This run uses the IHP SG13G2 PDK with a modified .lib file. The gates' delay, capacitance and power values were changed, so the results differ from those of the original IHP SG13G2. The other PDK files (.lef, .gds, wire RC) are unchanged.

==> config.mk <==
export PLATFORM = ihp-sg13g2
export DESIGN_NAME = regfile_wb_arbiter
export DESIGN_NICKNAME = d
export VERILOG_FILES = /design/src/rtl/regfile_wb_arbiter.sv
export SDC_FILE = /design/constraint.sdc
export NUM_CORES = 1
export LEC_CHECK = 0
export CAP_MARGIN = 20
export CORE_MARGIN = 25
export CORE_UTILIZATION = 30
export CTS_CLUSTER_DIAMETER = 50
export CTS_CLUSTER_SIZE = 5
export DETAILED_ROUTE_END_ITERATION = 12
export DONT_BUFFER_PORTS = 1
export LIB_FILES = /design/modified/sg13g2_stdcell_typ_1p20V_25C.lib
export PLACE_DENSITY = 0.49
export SYNTH_ARGS = -nofsm -noshare
export SYNTH_HDL_FRONTEND = slang
export SYNTH_SLANG_ARGS = --single-unit
export TNS_END_PERCENT = 30
==> constraint.sdc <==
create_clock -name clk -period 2.4 [get_ports clk]
set_clock_uncertainty 0.15 [all_clocks]
set_input_delay 0.12 -clock clk [delete_from_list [all_inputs] [get_ports clk]]
set_output_delay 0.12 -clock clk [all_outputs]
set_load 0.02 [all_outputs]
==> src/rtl/regfile_wb_arbiter.sv <==
// Round-robin writeback arbiter that owns the register file write port and tracks pending writes.
// Optional: define WB_CONFLICT_CNT_EN to add a saturating conflict_cnt output.
module regfile_wb_arbiter #(
   parameter int unsigned DATA_W   = 8,
   parameter int unsigned ADDR_W   = 2,
   parameter int unsigned NUM_REGS = 4
) (
   input  logic                clk,
   input  logic                reset_n,
   input  logic                alu_req,
   input  logic [ADDR_W-1:0]   alu_addr,
   input  logic [DATA_W-1:0]   alu_data,
   output logic                alu_gnt,
   input  logic                mem_req,
   input  logic [ADDR_W-1:0]   mem_addr,
   input  logic [DATA_W-1:0]   mem_data,
   output logic                mem_gnt,
   input  logic                rsv_en,
   input  logic [ADDR_W-1:0]   rsv_addr,
   output logic                reg_wr_en,
   output logic [ADDR_W-1:0]   wr_addr,
   output logic [DATA_W-1:0]   wr_data,
   output logic [NUM_REGS-1:0] busy
`ifdef WB_CONFLICT_CNT_EN
   ,
   output logic [7:0]          conflict_cnt
`endif
);

   typedef enum logic {LastAlu, LastMem} last_e;

   last_e               last_q;
   logic                reg_wr_en_q;
   logic [ADDR_W-1:0]   wr_addr_q;
   logic [DATA_W-1:0]   wr_data_q;
   logic [NUM_REGS-1:0] busy_q;
   logic [NUM_REGS-1:0] busy_d;
   logic                any_gnt;
   logic [ADDR_W-1:0]   gnt_addr;
   logic [DATA_W-1:0]   gnt_data;

   // Grants are gated by reset so nothing is accepted while the block is held in reset.
   always_comb begin
      alu_gnt  = reset_n & alu_req & (~mem_req | (last_q == LastMem));
      mem_gnt  = reset_n & mem_req & (~alu_req | (last_q == LastAlu));
      any_gnt  = alu_gnt | mem_gnt;
      gnt_addr = alu_gnt ? alu_addr : mem_addr;
      gnt_data = alu_gnt ? alu_data : mem_data;
      busy_d   = busy_q;
      if (any_gnt) busy_d[gnt_addr] = 1'b0;
      // A reservation at the same edge as the clearing write is newer, so it wins.
      if (rsv_en)  busy_d[rsv_addr] = 1'b1;
   end

   always_ff @(posedge clk or negedge reset_n) begin
      if (!reset_n) begin
         last_q      <= LastMem;
         reg_wr_en_q <= 1'b0;
         wr_addr_q   <= '0;
         wr_data_q   <= '0;
         busy_q      <= '0;
      end else begin
         reg_wr_en_q <= any_gnt;
         busy_q      <= busy_d;
         if (any_gnt) begin
            wr_addr_q <= gnt_addr;
            wr_data_q <= gnt_data;
            last_q    <= alu_gnt ? LastAlu : LastMem;
         end
      end
   end

   assign reg_wr_en = reg_wr_en_q;
   assign wr_addr   = wr_addr_q;
   assign wr_data   = wr_data_q;
   assign busy      = busy_q;

`ifdef WB_CONFLICT_CNT_EN
   logic [7:0] conflict_cnt_q;

   always_ff @(posedge clk or negedge reset_n) begin
      if (!reset_n) begin
         conflict_cnt_q <= '0;
      end else if (alu_req && mem_req && (conflict_cnt_q != 8'hFF)) begin
         conflict_cnt_q <= conflict_cnt_q + 8'd1;
      end
   end

   assign conflict_cnt = conflict_cnt_q;
`endif

endmodule

==> ihp-sg13g2_excerpts/config.mk <==
# Excerpt of ihp-sg13g2/config.mk
# The design's config.mk overrides what is set with ?=.
export DONT_USE_CELLS += \
sg13g2_lgcp_1 \
sg13g2_sighold \
sg13g2_slgcp_1 \
sg13g2_dfrbp_2
export CORE_MARGIN ?= 17.5
export PLACE_DENSITY ?= 0.65
export MIN_ROUTING_LAYER    ?= Metal2
export MAX_ROUTING_LAYER    ?= Metal5
==> ihp-sg13g2_excerpts/tech.lef <==
# Excerpt of ihp-sg13g2/lef/sg13g2_tech.lef
LAYER Metal2
  TYPE ROUTING ;
  DIRECTION VERTICAL ;
  PITCH 0.48 ;
  WIDTH 0.20 ;
END Metal2
LAYER Metal3
  TYPE ROUTING ;
  DIRECTION HORIZONTAL ;
  PITCH 0.42 ;
  WIDTH 0.20 ;
END Metal3
LAYER Metal4
  TYPE ROUTING ;
  DIRECTION VERTICAL ;
  PITCH 0.48 ;
  WIDTH 0.20 ;
END Metal4
LAYER Metal5
  TYPE ROUTING ;
  DIRECTION HORIZONTAL ;
  PITCH 0.42 ;
  WIDTH 0.20 ;
END Metal5
# Excerpt of ihp-sg13g2/lef/sg13g2_stdcell.lef
SITE CoreSite
  CLASS CORE ;
  SIZE 0.48 BY 3.78 ;
END CoreSite
==> ihp-sg13g2_excerpts/setRC.tcl <==
# Excerpt of ihp-sg13g2/setRC.tcl
# kohm/um and pF/um, for estimates until the routed wires are extracted.
set_layer_rc -layer Metal2 -resistance 2.53519E-03 -capacitance 1.69121E-04
set_layer_rc -layer Metal3 -resistance 1.54329E-03 -capacitance 1.82832E-04
set_layer_rc -layer Metal4 -resistance 6.31424E-04 -capacitance 1.66454E-04
set_layer_rc -layer Metal5 -resistance 6.84051E-04 -capacitance 8.57431E-05
set_wire_rc -signal -resistance 2.07259E-03 -capacitance 1.73072E-04
set_wire_rc -clock -resistance 2.48603E-03 -capacitance 1.44812E-04
==> ihp-sg13g2_excerpts/modified/cells.lib <==
/* modified .lib (not the original values) */
/* An excerpt, not the whole library; the values are the modified ones that the flow read. Cells:
   for some kinds of gate, the type with the most instances after synthesis (run 1). Some cells of
   the worst setup path after synthesis (run 1) are included. Delay tables are given for some arcs
   of that path, cut to the rows and columns near its slews and loads. Where several tables fit an
   arc's edges, the slowest sets its delay; tables that set no delay on this path are left out.
   Further tables are examples, with their first few index points only. Other cells, attributes and
   tables are omitted. */
/* /design/modified/sg13g2_stdcell_typ_1p20V_25C.lib (modified) */
library (sg13g2_stdcell_typ_1p20V_25C) {
  delay_model : table_lookup;
  capacitive_load_unit (1,pf);
  leakage_power_unit : "1pW";
  time_unit : "1ns";
  voltage_unit : "1V";
  input_threshold_pct_fall : 50;
  input_threshold_pct_rise : 50;
  nom_voltage : 1.2;
  output_threshold_pct_fall : 50;
  output_threshold_pct_rise : 50;
  slew_lower_threshold_pct_fall : 20;
  slew_lower_threshold_pct_rise : 20;
  slew_upper_threshold_pct_fall : 80;
  slew_upper_threshold_pct_rise : 80;
  power_lut_template (POWER_7x7ds1) {
    variable_1 : input_transition_time;
    variable_2 : total_output_net_capacitance;
  }
  lu_table_template (TIMING_DELAY_7x7ds1) {
    variable_1 : input_net_transition;
    variable_2 : total_output_net_capacitance;
  }
  power_lut_template (passive_POWER_7x1ds1) {
    variable_1 : input_transition_time;
  }
  cell (sg13g2_a21oi_1) {
    area : 9.072;
    cell_leakage_power : 64.1071;
    pin (Y) {
      direction : "output";
      function : "!((A1*A2)+B1)";
    }
    pin (A1) {
      direction : "input";
      capacitance : 0.0037674;
    }
    pin (A2) {
      direction : "input";
      capacitance : 0.00381186;
    }
    pin (B1) {
      direction : "input";
      capacitance : 0.00359786;
    }
  }
  cell (sg13g2_a22oi_1) {
    area : 10.8486;
    pin (Y) {
      direction : "output";
      function : "!((A1*A2)+(B1*B2))";
      timing () {
        related_pin : "B2";
        timing_sense : negative_unate;
        timing_type : combinational;
        when : "(A1 * !A2)";
        cell_rise (TIMING_DELAY_7x7ds1) {
          index_1 ("0.0186, 0.0966, 0.174");
          index_2 ("0.001, 0.0234, 0.039");
          values ( \
            "0.0493656, 0.183105, 0.274051", \
            "0.0774855, 0.21882, 0.310118", \
            "0.0953441, 0.252873, 0.345088" \
          );
        }
      }
    }
    pin (A1) {
      direction : "input";
      capacitance : 0.00387951;
    }
    pin (A2) {
      direction : "input";
      capacitance : 0.00386961;
    }
    pin (B1) {
      direction : "input";
      capacitance : 0.00379734;
    }
    pin (B2) {
      direction : "input";
      capacitance : 0.00376924;
    }
  }
  cell (sg13g2_and2_1) {
    area : 9.072;
    cell_leakage_power : 104.584;
    pin (X) {
      direction : "output";
      function : "(A*B)";
      timing () {
        related_pin : "A";
        timing_sense : positive_unate;
        timing_type : combinational;
        cell_rise (TIMING_DELAY_7x7ds1) {
          index_1 ("0.0186, 0.0966");
          index_2 ("0.001, 0.0234");
          values ( \
            "0.0377896, 0.0769967", \
            "0.0561377, 0.0958996" \
          );
        }
      }
    }
    pin (A) {
      direction : "input";
      capacitance : 0.00345788;
    }
    pin (B) {
      direction : "input";
      capacitance : 0.00344912;
    }
  }
  cell (sg13g2_buf_4) {
    area : 14.5152;
    cell_leakage_power : 286.751;
    pin (X) {
      direction : "output";
      function : "A";
      timing () {
        related_pin : "A";
        timing_sense : positive_unate;
        timing_type : combinational;
        cell_rise (TIMING_DELAY_7x7ds1) {
          index_1 ("0.0186, 0.0966, 0.174");
          index_2 ("0.001, 0.0936, 0.156");
          values ( \
            "0.0729886, 0.150866, 0.196209", \
            "0.115939, 0.195035, 0.240141", \
            "0.146331, 0.227974, 0.272907" \
          );
        }
      }
    }
    pin (A) {
      direction : "input";
      capacitance : 0.00410939;
    }
  }
  cell (sg13g2_dfrbpq_1) {
    area : 48.9888;
    cell_leakage_power : 275.679;
    pin (Q) {
      direction : "output";
      function : "IQ";
      timing () {
        related_pin : "CLK";
        timing_sense : non_unate;
        timing_type : rising_edge;
        cell_rise (TIMING_DELAY_7x7ds1) {
          index_1 ("0.0186, 0.0966, 0.174");
          index_2 ("0.001, 0.0234");
          values ( \
            "0.107855, 0.152874", \
            "0.133779, 0.179194", \
            "0.151491, 0.196822" \
          );
        }
      }
    }
    pin (CLK) {
      direction : "input";
      capacitance : 0.00354519;
      internal_power () {
        rise_power (passive_POWER_7x1ds1) {
          index_1 ("0.0186, 0.0966, 0.174");
          values ( \
            "0.0079537, 0.00767556, 0.00769457" \
          );
        }
      }
    }
    pin (D) {
      direction : "input";
      capacitance : 0.00181711;
    }
    pin (RESET_B) {
      direction : "input";
      capacitance : 0.00651092;
    }
    ff (IQ,IQN) {
      clear : "RESET_B'";
      clocked_on : "CLK";
      next_state : "D";
    }
  }
  cell (sg13g2_inv_1) {
    area : 5.4432;
    cell_leakage_power : 64.2633;
    pin (Y) {
      direction : "output";
      function : "!(A)";
      timing () {
        related_pin : "A";
        timing_sense : negative_unate;
        timing_type : combinational;
        cell_rise (TIMING_DELAY_7x7ds1) {
          index_1 ("0.0186, 0.0966, 0.174");
          index_2 ("0.001, 0.0234, 0.039");
          values ( \
            "0.0131614, 0.054334, 0.0820077", \
            "0.0254934, 0.0815226, 0.110299", \
            "0.031654, 0.103059, 0.135192" \
          );
        }
      }
      internal_power () {
        related_pin : "A";
        rise_power (POWER_7x7ds1) {
          index_1 ("0.0186, 0.0966, 0.174");
          index_2 ("0.001, 0.0234, 0.039");
          values ( \
            "0.0012147, 0.00156202, 0.00155725", \
            "0.00121434, 0.00136868, 0.00143001", \
            "0.00136112, 0.00132412, 0.00136117" \
          );
        }
      }
    }
    pin (A) {
      direction : "input";
      capacitance : 0.00424383;
    }
  }
  cell (sg13g2_mux2_1) {
    area : 18.144;
    cell_leakage_power : 179.827;
    pin (X) {
      direction : "output";
      function : "(!S*A0)+(S*A1)";
      timing () {
        related_pin : "S";
        timing_sense : negative_unate;
        timing_type : combinational;
        when : "(A0 * !A1)";
        cell_fall (TIMING_DELAY_7x7ds1) {
          index_1 ("0.0186, 0.0966");
          index_2 ("0.001, 0.0234");
          values ( \
            "0.144151, 0.212871", \
            "0.178872, 0.247517" \
          );
        }
      }
    }
    pin (A0) {
      direction : "input";
      capacitance : 0.00364252;
    }
    pin (A1) {
      direction : "input";
      capacitance : 0.00377884;
    }
    pin (S) {
      direction : "input";
      capacitance : 0.00661591;
    }
  }
  cell (sg13g2_nand3_1) {
    area : 9.072;
    cell_leakage_power : 54.9264;
    pin (Y) {
      direction : "output";
      function : "!(A*B*C)";
      timing () {
        related_pin : "C";
        timing_sense : negative_unate;
        timing_type : combinational;
        cell_rise (TIMING_DELAY_7x7ds1) {
          index_1 ("0.0186, 0.0966, 0.174");
          index_2 ("0.001, 0.0234, 0.039");
          values ( \
            "0.0182042, 0.0556186, 0.0808758", \
            "0.0358171, 0.0809634, 0.106746", \
            "0.0459822, 0.101615, 0.129923" \
          );
        }
      }
    }
    pin (A) {
      direction : "input";
      capacitance : 0.00279338;
    }
    pin (B) {
      direction : "input";
      capacitance : 0.00291921;
    }
    pin (C) {
      direction : "input";
      capacitance : 0.00288979;
    }
  }
  cell (sg13g2_nor2_1) {
    area : 7.2576;
    cell_leakage_power : 65.5096;
    pin (Y) {
      direction : "output";
      function : "!(A+B)";
      timing () {
        related_pin : "A";
        timing_sense : negative_unate;
        timing_type : combinational;
        cell_rise (TIMING_DELAY_7x7ds1) {
          index_1 ("0.0186, 0.0966, 0.174");
          index_2 ("0.001, 0.0234, 0.039");
          values ( \
            "0.0318804, 0.131417, 0.199649", \
            "0.0498641, 0.15507, 0.223532", \
            "0.0596357, 0.175709, 0.245044" \
          );
        }
      }
      internal_power () {
        related_pin : "B";
        rise_power (POWER_7x7ds1) {
          index_1 ("0.0186, 0.0966, 0.174");
          index_2 ("0.001, 0.0234, 0.039");
          values ( \
            "0.0013741, 0.00163111, 0.00163265", \
            "0.00132278, 0.0014753, 0.00149715", \
            "0.00141757, 0.00146169, 0.0014734" \
          );
        }
      }
    }
    pin (A) {
      direction : "input";
      capacitance : 0.00307109;
    }
    pin (B) {
      direction : "input";
      capacitance : 0.00294825;
    }
  }
}
Results with the modified .lib:
=== Word-level counts from Yosys, hierarchy flattened ===
Cells that the tools add are included.

* Multiplexer cells: 9
* Multiply operators: 0
* Bitwise gates (word level): 13
* Shifts and indexed selects: 0
* Equality and inequality tests: 0
* Add/subtract/negate cells: 0
* Reduce and logical (&&, ||, !) cells: 2
* Divide/modulo/power cells: 0
* Magnitude comparators: 4

{| class="wikitable"
|+ Operator list
! kind !! number
|-
| 2-to-1 mux 4 bit || 2
|-
| 2-to-1 mux 8 bit || 1
|-
| less-than comparator 2 x 3 -> 1 bit, second input constant || 2
|-
| bitwise AND 1 bit || 4
|-
| bitwise AND 4 bit || 1
|-
| demux 1 bit (select 2 bit) || 2
|-
| >= comparator 2 x 1 -> 1 bit, second input constant || 2
|-
| inverter 4 bit || 1
|-
| bitwise OR 4 bit || 1
|-
| 2-to-1 mux 1 bit || 3
|-
| inverter 1 bit || 3
|-
| bitwise OR 1 bit || 3
|-
| logical AND 1 bit || 2
|-
| 2-to-1 mux 2 bit || 1
|}

* Output and inout bits: 17
* RAM bits: 0
* Memories: 0
* Input bits: 27
* Memory bits (read-only): 0
* Bits in latches: 0
* Bits in registers: 16
* Word-level logic and storage cells: 33

=== Logic depth before layout (Yosys ltp) ===
Gate-level depths: netlist (run 1).

* Depth after elaboration: 13
* Mapped depth: 5
* Gate-level depth less buffers: 4

=== Worst setup path after synthesis (run 1) ===
Ideal clock, no wire load.

* Path kind: register -> register
* Start: reg last_q
* End: reg busy_q[3], in the netlist busy[3]
* Path buffers: 1
* Setup time: 0.088 ns
* Path slack: 1.605 ns
* Arrival: 0.557 ns
* Stages on the path, launching flop included: 6
* Clock period less this slack: 0.795 ns
* Required time: 2.162 ns
* Cell sequence: dfrbpq_1 nand2_2 nand3_1 buf_4 mux2_1 a22oi_1

* Longest elaborated chain between the ends: 12
* Elaborated cells between the ends (all ways): 17
* Classes of those cells: order compare: 2; mux: 5; bitwise: 9; reduce/logical: 1

{| class="wikitable"
|+ Ends and longest elaborated chain
! item !! RTL line !! text
|-
| start, declared || 32 || <nowiki>last_e last_q;</nowiki>
|-
| start signal, assigned || 57 || <nowiki>last_q <= LastMem;</nowiki>
|-
| start signal, assigned || 68 || <nowiki>last_q <= alu_gnt ? LastAlu : LastMem;</nowiki>
|-
| bitwise OR 1 bit || 44 || <nowiki>alu_gnt = reset_n & alu_req & (~mem_req | (last_q == LastMem));</nowiki>
|-
| bitwise AND 1 bit || 44 ||
|-
| 2-to-1 mux 2 bit || 47 || <nowiki>gnt_addr = alu_gnt ? alu_addr : mem_addr;</nowiki>
|-
| less-than comparator 2 x 3 -> 1 bit (not written as such) / >= comparator 2 x 1 -> 1 bit (equally long branches) || 50 || <nowiki>if (any_gnt) busy_d[gnt_addr] = 1'b0;</nowiki>
|-
| logical AND 1 bit (not written as such) || 50 ||
|-
| 2-to-1 mux 1 bit (not written as such) || 50 ||
|-
| demux 1 bit (select 2 bit) || 50 ||
|-
| inverter 4 bit (no source line) || n/a ||
|-
| bitwise AND 4 bit (no source line) || n/a ||
|-
| 2-to-1 mux 4 bit (*) || 50 ||
|-
| bitwise OR 4 bit (no source line) || n/a ||
|-
| 2-to-1 mux 4 bit (*) || 52 || <nowiki>if (rsv_en) busy_d[rsv_addr] = 1'b1;</nowiki>
|-
| via busy_d[3] || 37 || <nowiki>logic [NUM_REGS-1:0] busy_d;</nowiki>
|-
| end signal, assigned || 64 || <nowiki>busy_q <= busy_d;</nowiki>
|-
| end, declared || 36 || <nowiki>logic [NUM_REGS-1:0] busy_q;</nowiki>
|}

Mark *: on every way through the listed nets, which the timed path passes. The rest lies on a longest branch.
A chain may end at the register's enable or synchronous reset.

=== Final worst setup path (run 1) ===
* Start: in reset_n
* End: reg wr_data_q[1], in the netlist wr_data[1]

* Longest elaborated chain between the ends: 3
* Elaborated cells between the ends (all ways): 6
* Classes of those cells: mux: 1; bitwise: 5

{| class="wikitable"
|+ Ends and longest elaborated chain
! item !! RTL line !! text
|-
| start, declared || 9 || <nowiki>input logic reset_n,</nowiki>
|-
| bitwise AND 1 bit (on tied branches) (2 in a row) || 44, 45 ||
|-
| 2-to-1 mux 8 bit / bitwise OR 1 bit (equally long branches) || 48, 46 ||
|-
| end signal, assigned || 67 || <nowiki>wr_data_q <= gnt_data;</nowiki>
|-
| end, declared || 35 || <nowiki>logic [DATA_W-1:0] wr_data_q;</nowiki>
|}

Parallel ways exist; a longest one is shown, timed or not.

=== Cells and area after synthesis (run 1), for the excerpt's cell types ===
{| class="wikitable"
|+ Instances and area
! cell type !! number !! area (µm²)
|-
| nor2_1 || 32 || 232.2
|-
| dfrbpq_1 || 16 || 783.8
|-
| inv_1 || 10 || 54.4
|-
| a21oi_1 || 5 || 45.4
|-
| a22oi_1 || 4 || 43.4
|-
| nand3_1 || 4 || 36.3
|-
| mux2_1 || 2 || 36.3
|-
| and2_1 || 2 || 18.1
|-
| buf_4 || 1 || 14.5
|-
| types not in the excerpt (8) || 22 || 199.6
|-
| total || 98 || 1464.1
|}

=== Cell delays on the worst setup path before layout (run 1) ===
Ideal clock, no wire load.

* Path kind: register -> register
* Clock arrival at the launching flip-flop: 0.0000 ns

{| class="wikitable"
|+ Arc by arc
! cell type !! arc !! transitions !! input slew (ns) !! fanout !! load capacitance (pF) !! cell delay (ns) !! output arrival (ns)
|-
| dfrbpq_1 || CLK->Q || rise->rise || 0.0000 || 4 || 0.0142 || 0.1282 || 0.1282
|-
| nand2_2 || A->Y || rise->fall || 0.0469 || 3 || 0.0106 || 0.0336 || 0.1618
|-
| nand3_1 || C->Y || fall->rise || 0.0280 || 2 || 0.0110 || 0.0374 || 0.1992
|-
| buf_4 || A->X || rise->rise || 0.0379 || 10 || 0.0352 || 0.1125 || 0.3117
|-
| mux2_1 || S->X || rise->fall || 0.0537 || 2 || 0.0075 || 0.1797 || 0.4914
|-
| a22oi_1 || B2->Y || fall->rise || 0.0493 || 1 || 0.0018 || 0.0654 || 0.5567
|}

* Arrival: 0.5567 ns
* Required time: 2.1617 ns
* Path slack: 1.6050 ns

Results with the modified .lib:
==> results_dict.tcl, run 1 <==
set metrics [dict create \
    place_congestion 0.517 \
    ys_warn_count 1 \
    setup_tns_ns 0 \
    dieHeight_um 120 \
    routedLengthmetal2_um 2280 \
    cp_max_fo 8 \
    reg2reg_from "last_q" \
    dpl.hpwl_um 2840 \
    postCtsSetupBuffers 0 \
    status "complete, no violations" \
    critPathRequiredTime_ns 2.37 \
    rsz0062_at_grt "no" \
    layout_setup_ws_ns 0.491 \
    tightest_slew_ns 0.256 \
    swShare 0.295 \
    area_growth_pct 37.4 \
    hold_viol_final 0 \
    syn-cell-area_mm2 0.00146 \
    firstDrtPassIters 4 \
    cts_resized 0 \
    place_area_mm2 0.00146 \
    slew_violations 0 \
    r2r_slack_ns 1.17 \
    rows 18 \
    p_int_uw 372 \
    drv_fanout 0 \
    post-place-cells 98 \
    syn_nets 125 \
    wl_per_cell_um 29.5 \
    peakVddDrop_mv 1.25 \
    synth_seq_cells 16 \
    switching_power_uw 156 \
    p_total_uw 528 \
    die_area_mm2 0.0144 \
    hold_path_class "in -> reg" \
    metal3_length_um 1590 \
    clock-root-buffer "buf_2" \
    grt_max_degree 23 \
    antenna_cells 0 \
    avgViaCountPerCell 5.72 \
    r2r-end "busy[1]" \
    dr.first_iter.drc_count 54 \
    gr-total-overflow 0 \
    first_global_vias 769 \
    fmax_mhz 524 \
    seqPwrFrac 0.637 \
    initial_core_util 0.311 \
    p_clk_frac 0.181 \
    grt_pass1_wl_um 5560 \
    port_buffers 0 \
    cts_max_level 2 \
    cap_violations 0 \
    fin_util 0.428 \
    combPwrFrac 0.182 \
    finalCritPeriodShare 0.796 \
    worst_setup_path_start_kind "primary input" \
    wl_metal4_um 134 \
    antenna_found_initial 0 \
    syn_area_per_cell_um2 14.9 \
    min_period_ns 1.91 \
    drc 0 \
    syn_inst 98 \
    power_density_mw_per_mm2 262 \
    setup_viol 0 \
    place_ws_ns 1.58 \
    cp.arrival_ns 1.88 \
    finalNonFillerCells 136 \
    die_w_um 120 \
    final_area_mm2 0.00201 \
    ant_nets 0 \
    clock-sinks 16 \
    cts_buffers 5 \
    clock_path_buffers 2 \
    p_leak_nw 191 \
    crit_type "in -> reg" \
    pin_count 44 \
    core_area_mm2 0.00470 \
    clk_pin_slew_ns 0.06 \
    seq_area_frac_synth 0.535 \
    layout-drive-gt1-share 0.0441 \
    wl_um 4010 \
    slew_headroom 0.898 \
    hp-start "mem_req" \
    yosysUniqueCellTypes 17 \
    fillers 302 \
    grtUsageTotal 0.0388 \
    whs_ns 0.00821 \
    worstRegToRegCells 5 \
    endpoint_kind "register" \
    tapCellCount 0 \
    cts_tree "built" \
    cp-endpoint "wr_data[1]" \
    crit_start "reset_n" \
    clk_latency_ns 0.20 \
    nets 165 \
    cts_hold_buffers 29 \
    via_count 778 \
]
==> cell usage after synthesis, drive strengths merged <==
master,number,share of area
buf,3,0.021
nor2,32,0.16
nand3,4,0.025
a22oi,4,0.030
nand2b,1,0.0062
dfrbpq,16,0.54
nor2b,3,0.019
and2,2,0.012
mux2,2,0.025
inv,10,0.037
nand3b,1,0.0087
a21oi,5,0.031
nand2,3,0.017
nor3,12,0.074
==> logic make-up after synthesis <==
kind of cell,after synthesis,synth area share
flip-flops,16,0.535
multiplexers,2,0.0248
AO/OA/AOI/OAI,9,0.0606
buffers and inverters,13,0.0582
AND/OR/NAND/NOR,58,0.321
==> placed cells by master, fill, tap and decap left out <==
cell,netlist,final
a21oi_1,5,5
a22oi_1,4,4
and2_1,2,2
buf_1,1,6
buf_2,1,5
dfrbpq_1,16,16
dlygate4sd3_1,0,30
inv_1,10,10
mux2_1,2,2
nand2_1,2,2
nand2_2,1,1
nand2b_1,1,1
nand3_1,4,4
nand3b_1,1,1
nor2_1,32,32
nor2b_1,3,3
nor3_1,12,12
==> state kept, by name, indices dropped and copies added (netlist names) <==
name / cells
busy: 4
reg_wr_en: 1
wr_data: 8
wr_addr: 2
last_q: 1
==> power groups by stage <==
stage | combinational [mW] | sequential [mW] | clock [mW]
floorplan | 0.0383 | 0.331 | 0
detailed placement | 0.0459 | 0.344 | 0
CTS | 0.0918 | 0.340 | 0.0985
global route | 0.108 | 0.343 | 0.107
global placement | 0.0460 | 0.344 | 0
finish | 0.0961 | 0.336 | 0.0956
==> per-layer routing <==
metal   global-route usage  share of wire  up-vias
Metal3              0.0537           0.40       23
Metal1                   -              -      407
Metal2               0.108           0.57      348
Metal4                   0          0.033        0
Metal5                   0              0        -
==> worst min path at each step <==
stage | cells after the start | slack (ns) | end
floorplan | 1 | 0.03 | wr_addr[0]
global placement | 0 | 0.05 | last_q
detailed placement | 0 | 0.05 | last_q
CTS | 3 | 0.0008 | wr_addr[1]
global route | 3 | 0.003 | wr_addr[1]
finish | 4 | 0.008 | wr_addr[0]
==> critical path, cell delays in order <==
cell,delay [ns]
dlygate4sd3_1,0.36
buf_1,0.23
buf_1,0.27
inv_1,0.07
nor2_1,0.14
buf_1,0.18
nor2_1,0.04
nor3_1,0.06
dlygate4sd3_1,0.39
==> cell type report <==
class / count / area, µm² / share of cell area
multi-input combinational: 69 / 595 / 0.296
clock buffer: 5 / 45.4 / 0.0225
timing repair buffer: 36 / 533 / 0.265
inverter: 10 / 54.4 / 0.0271
sequential: 16 / 784 / 0.390
(Power assumes the default switching activity.)
==> inputs of run 2 (changes only) <==
- clock period: 2.4 -> 1.8 ns (I/O delays scaled with it)
Results with the modified .lib:
==> run 2 against run 1 <==
  * Sequential power up 33%
  * Clock power up 32%
  * Global-route usage up 0.058 points
  * Via count down 1.4%
  * Worst setup slack worse by 0.34 ns
  * Non-clock buffer count down 1
  * Routed wire length up 0.35%
  * Cell area down 0.72%
  * Combinational power up 7%
  * Final cell count down 0.74%
  * Die area unchanged
  * Register-to-register slack worse by 0.48 ns
==> results_dict.tcl, run 2 (synthesis gave the netlist of run 1 again) <==
set metrics [dict create \
    status "complete, no violations" \
    cpMaxStageDelayCell "dlygate4sd3_1" \
    critPathTopFamily "buffers and inverters" \
    wl_metal4_um 102 \
    final_cell_mix "32 x nor2_1, 29 x dlygate4sd3_1, 16 x dfrbpq_1" \
    antenna_cells 0 \
    slew_violations 0 \
    cp_max_fo 8 \
    drc 0 \
    wl_um 4020 \
    port_buffers 0 \
    peakVddDrop_mv 1.10 \
    p_leak_nw 193 \
    dieHeight_um 120 \
    rsz0062_at_grt "no" \
    grt_use_metal2 0.108 \
    core_area_mm2 0.00470 \
    via_count 767 \
    grt_pass1_wl_um 5700 \
    cp_num_buf_inv 5 \
    area_growth_pct 36.4 \
    endpoint_kind "output port" \
    power_density_mw_per_mm2 339 \
    slew_headroom 0.908 \
    holdPathEnd "busy[3]" \
    ant_nets 0 \
    hold_path_class "in -> reg" \
    dr.first_iter.drc_count 39 \
    place_congestion 0.518 \
    nets 164 \
    crit_type "in -> out" \
    hp-start "alu_req" \
    setup_tns_ns 0 \
    gr-total-overflow 0 \
    pin_count 44 \
    min_path_cells 4 \
    metal4_usage 0 \
    tightest_slew_ns 0.230 \
    die_area_mm2 0.0144 \
    p_total_uw 678 \
    top_usage_layer "Metal2" \
    wl_per_cell_um 29.8 \
    hold_viol_final 0 \
    place_ws_ns 0.950 \
    avgViaCountPerCell 5.68 \
    worstRegToRegCells 5 \
    max_stage_delay_ns 0.43 \
    critPathRequiredTime_ns 1.56 \
    initial_core_util 0.311 \
    drv_fanout 0 \
    clk_pin_slew_ns 0.05 \
    antenna_found_initial 0 \
    clk_latency_ns 0.20 \
    worst_setup_path_start_kind "primary input" \
    fmax_mhz 607 \
    cp_common_cell "buf_1" \
    clock-sinks 16 \
    layout-drive-gt1-share 0.0519 \
    clock_path_buffers 2 \
    grt_use_metal3 0.0558 \
    cp.arrival_ns 1.41 \
    min_period_ns 1.65 \
    tapCellCount 0 \
    cap_violations 0 \
    first_global_vias 806 \
    cts_buffers 5 \
    metal3_length_um 1560 \
    grtUsageTotal 0.0394 \
    cts_max_level 2 \
    dpl.hpwl_um 2750 \
    r2r-end "wr_addr[0]" \
    setup_viol 0 \
    cts_tree "built" \
    grt_max_degree 25 \
    rows 18 \
    postCtsSetupBuffers 0 \
    layout_setup_ws_ns 0.152 \
    crit_chain "dlygate4sd3_1 -> buf_2 -> buf_1 -> nand3_1 -> buf_1 -> inv_1" \
    largest_reg_flops 8 \
    layout_commonest_cell "nor2_1" \
    reg2reg_from "last_q" \
    die_w_um 120 \
    routedLengthmetal2_um 2360 \
    clock-root-buffer "buf_2" \
    finalCritPeriodShare 0.916 \
    firstDrtPassIters 4 \
    r2r_slack_ns 0.69 \
]
==> run 2: cell types whose count changed in the layout (fill, tap and decap cells not counted) <==
cell           before  now
buf_1               6    5
buf_2               5    6
dlygate4sd3_1      30   29
==> run 2: worst min-delay path, delay by kind of cell <==
family,cells,cell delay [ns]
AOI/OAI and AO/OA,2,0.13
and+or+nand+nor,2,0.10
==> run 2: per-stage QoR <==
step | hold WS [ns] | area, µm² | utilization | cells
5_1_grt | 0.00334 | 2000 | 0.425 | 135
6_report | 0.00875 | 2000 | 0.425 | 135
4_1_cts | 0.00657 | 1970 | 0.420 | 132
3_5_place_dp | 0.0235 | 1460 | 0.309 | 98
3_3_place_gp | 0.0223 | 1460 | 0.309 | 98
2_1_floorplan | 0.00245 | 1460 | - | 98
==> run 2: area by class of cell <==
cell class / instances / area, µm²
timing repair buffer: 35 / 519
inverter: 10 / 54.4
multi-input combinational: 69 / 595
clock buffer: 5 / 45.4
fill: 297 / 2710
sequential: 16 / 784
==> run 2: layer usage <==
| layer | share of wire | up-vias |
|---|---|---|
| Metal1 | - | 404 |
| Metal2 | 0.59 | 346 |
| Metal3 | 0.39 | 17 |
| Metal4 | 0.025 | 0 |
| Metal5 | 0 | - |
==> run 2: report_power, final <==
group	total [mW]	internal [mW]	switching, mW
Combinational	0.103	0.0468	0.0565
Clock	0.126	0.0391	0.0871
Sequential	0.448	0.388	0.0605
Total	0.678	0.474	0.204
==> run 2: timing repair <==
action | CTS | global route
hold buffers | 29 | 0
hold endpoints to repair | 31 | 0
resized for setup | 0 | 1
endpoints found under the setup margin | 0 | 2
==> run 2: how the worst max path moves through the flow <==
stage / from / end / cells after the start
global placement: reset_n / wr_addr[1] / 5
CTS: reset_n / alu_gnt / 4
finish: reset_n / alu_gnt / 6
floorplan: last_q / busy[3] / 5
detailed placement: reset_n / wr_data[2] / 5
global route: reset_n / alu_gnt / 6
==> inputs of run 3 (changes only) <==
- BUFFER_PORTS_ARGS: unset -> -buffer_cell sg13g2_buf_2
- CORE_ASPECT_RATIO: unset -> 1.5
- CORE_UTILIZATION: 30 -> 25
- DONT_BUFFER_PORTS: 1 -> unset
- PLACE_DENSITY: 0.49 -> 0.52
Results with the modified .lib:
==> run 3 against run 2 <==
  * Routed wire length grew 3.0%
  * Via count grew 14%
  * Worst setup slack gained 0.13 ns
  * Power grew 14%
  * Utilization shrank 0.97 points
  * Register-to-register slack lost 0.10 ns
  * Count of clock-buffer cells in the layout is the same
  * Hold slack is essentially flat
==> results_dict.tcl, run 3 (synthesis gave the netlist of run 1 again) <==
set metrics [dict create \
    r2r_slack_ns 0.59 \
    hold_path_class "in -> reg" \
    antenna_found_initial 0 \
    grt_pass1_wl_um 6240 \
    cap_violations 0 \
    wl_per_cell_um 24.0 \
    cp_max_fo 7 \
    power_density_mw_per_mm2 331 \
    setup_tns_ns 0 \
    endpoint_kind "register" \
    cp.arrival_ns 1.48 \
    min_period_ns 1.52 \
    slew_violations 0 \
    place_congestion 0.508 \
    port_buffers 43 \
    crit_type "in -> reg" \
    avgViaCountPerCell 5.03 \
    dr.first_iter.drc_count 40 \
    antenna_cells 0 \
    min_path_cells 4 \
    rsz0062_at_grt "no" \
    status "complete, no violations" \
    fmax_mhz 658 \
    holdPathEnd "busy[2]" \
    finalCritPeriodShare 0.844 \
    cts_max_level 2 \
    die_w_um 112 \
    clk_latency_ns 0.19 \
    clock_path_buffers 2 \
    via_count 871 \
    wl_um 4150 \
    p_total_uw 772 \
    grt_max_degree 9 \
    layout_commonest_cell "buf_2" \
    fillers 371 \
    tightest_slew_ns 0.269 \
    first_global_vias 948 \
    clock-sinks 16 \
    peakVddDrop_mv 2.17 \
    grtUsageTotal 0.0369 \
    gr-total-overflow 0 \
    p_leak_nw 234 \
    slew_headroom 0.893 \
    drc 0 \
    pin_count 44 \
    hp-start "reset_n" \
    setup_viol 0 \
    rows 24 \
    clock-root-buffer "buf_4" \
    r2r-end "wr_data[4]" \
    firstDrtPassIters 4 \
    dieHeight_um 144 \
    cts_tree "built" \
    drv_fanout 0 \
    largest_reg_flops 8 \
    tapCellCount 0 \
    worst_setup_path_start_kind "primary input" \
    hold_viol_final 0 \
    reg2reg_from "last_q" \
    critPathRequiredTime_ns 1.76 \
    dpl.hpwl_um 3340 \
    layout-drive-gt1-share 0.283 \
    nets 202 \
    final_cell_mix "43 x buf_2, 32 x nor2_1, 24 x dlygate4sd3_1" \
    area_growth_pct 59.2 \
    worstRegToRegCells 6 \
    die_area_mm2 0.0162 \
    clk_pin_slew_ns 0.04 \
    initial_core_util 0.261 \
    ant_nets 0 \
    cts_buffers 5 \
    core_area_mm2 0.00562 \
]
## run 3: power breakdown
part           switching, mW  internal (mW)
clock                 0.0859         0.0722
sequential            0.0203          0.389
combinational          0.113         0.0913
total                  0.219          0.552
## run 3: worst max path at each step
| stage | startpoint | endpoint | slack (ns) | depth (start not counted) |
|---|---|---|---|---|
| after floorplan | last_q | busy[3] | 1.00 | 5 |
| after global placement | reset_n | alu_gnt | 0.74 | 6 |
| after detailed placement | reset_n | alu_gnt | 0.72 | 6 |
| after CTS | mem_req | wr_data[1] | 0.31 | 8 |
| after global routing | mem_req | wr_data[4] | 0.20 | 8 |
| final | mem_req | wr_data[4] | 0.28 | 8 |
## run 3: layer usage
layer / share of wire / wire [µm] / vias up / global-route usage
Metal1: - / - / 480 / -
Metal4: 0.011 / 46 / 0 / 0
Metal5: 0 / 0 / - / 0
Metal2: 0.60 / 2490 / 383 / 0.102
Metal3: 0.39 / 1610 / 8 / 0.0523
## run 3: through the flow
step                hold WS [ns]  cell area (µm²)  instances  utilization  setup slack [ns]
finish                   0.00844             2330        173        0.415             0.281
global placement          0.0578             1870        144        0.332             0.742
detailed placement        0.0573             1870        144        0.332             0.716
floorplan                0.00245             1460         98            -              1.00
CTS                      0.00631             2330        173        0.415             0.308
global route              0.0364             2330        173        0.415             0.201
## run 3: critical path: stages
cell	delay [ns]
dlygate4sd3_1	0.36
buf_2	0.11
nor2_1	0.04
nor2_1	0.18
buf_1	0.19
nor2_1	0.05
nor3_1	0.07
dlygate4sd3_1	0.39
## run 3: final cells by class
class	instances	area (µm²)	area share
inverter	10	54.4	0.0233
timing repair buffer	73	826	0.354
sequential	16	784	0.336
multi-input combinational	69	595	0.255
clock buffer	5	72.6	0.0311
## run 3: timing repair
item,CTS,global route
endpoints found under the hold margin,13,0
gates resized for setup,0,0
hold buffers,24,0
setup buffers,0,0
setup endpoints to repair,0,0
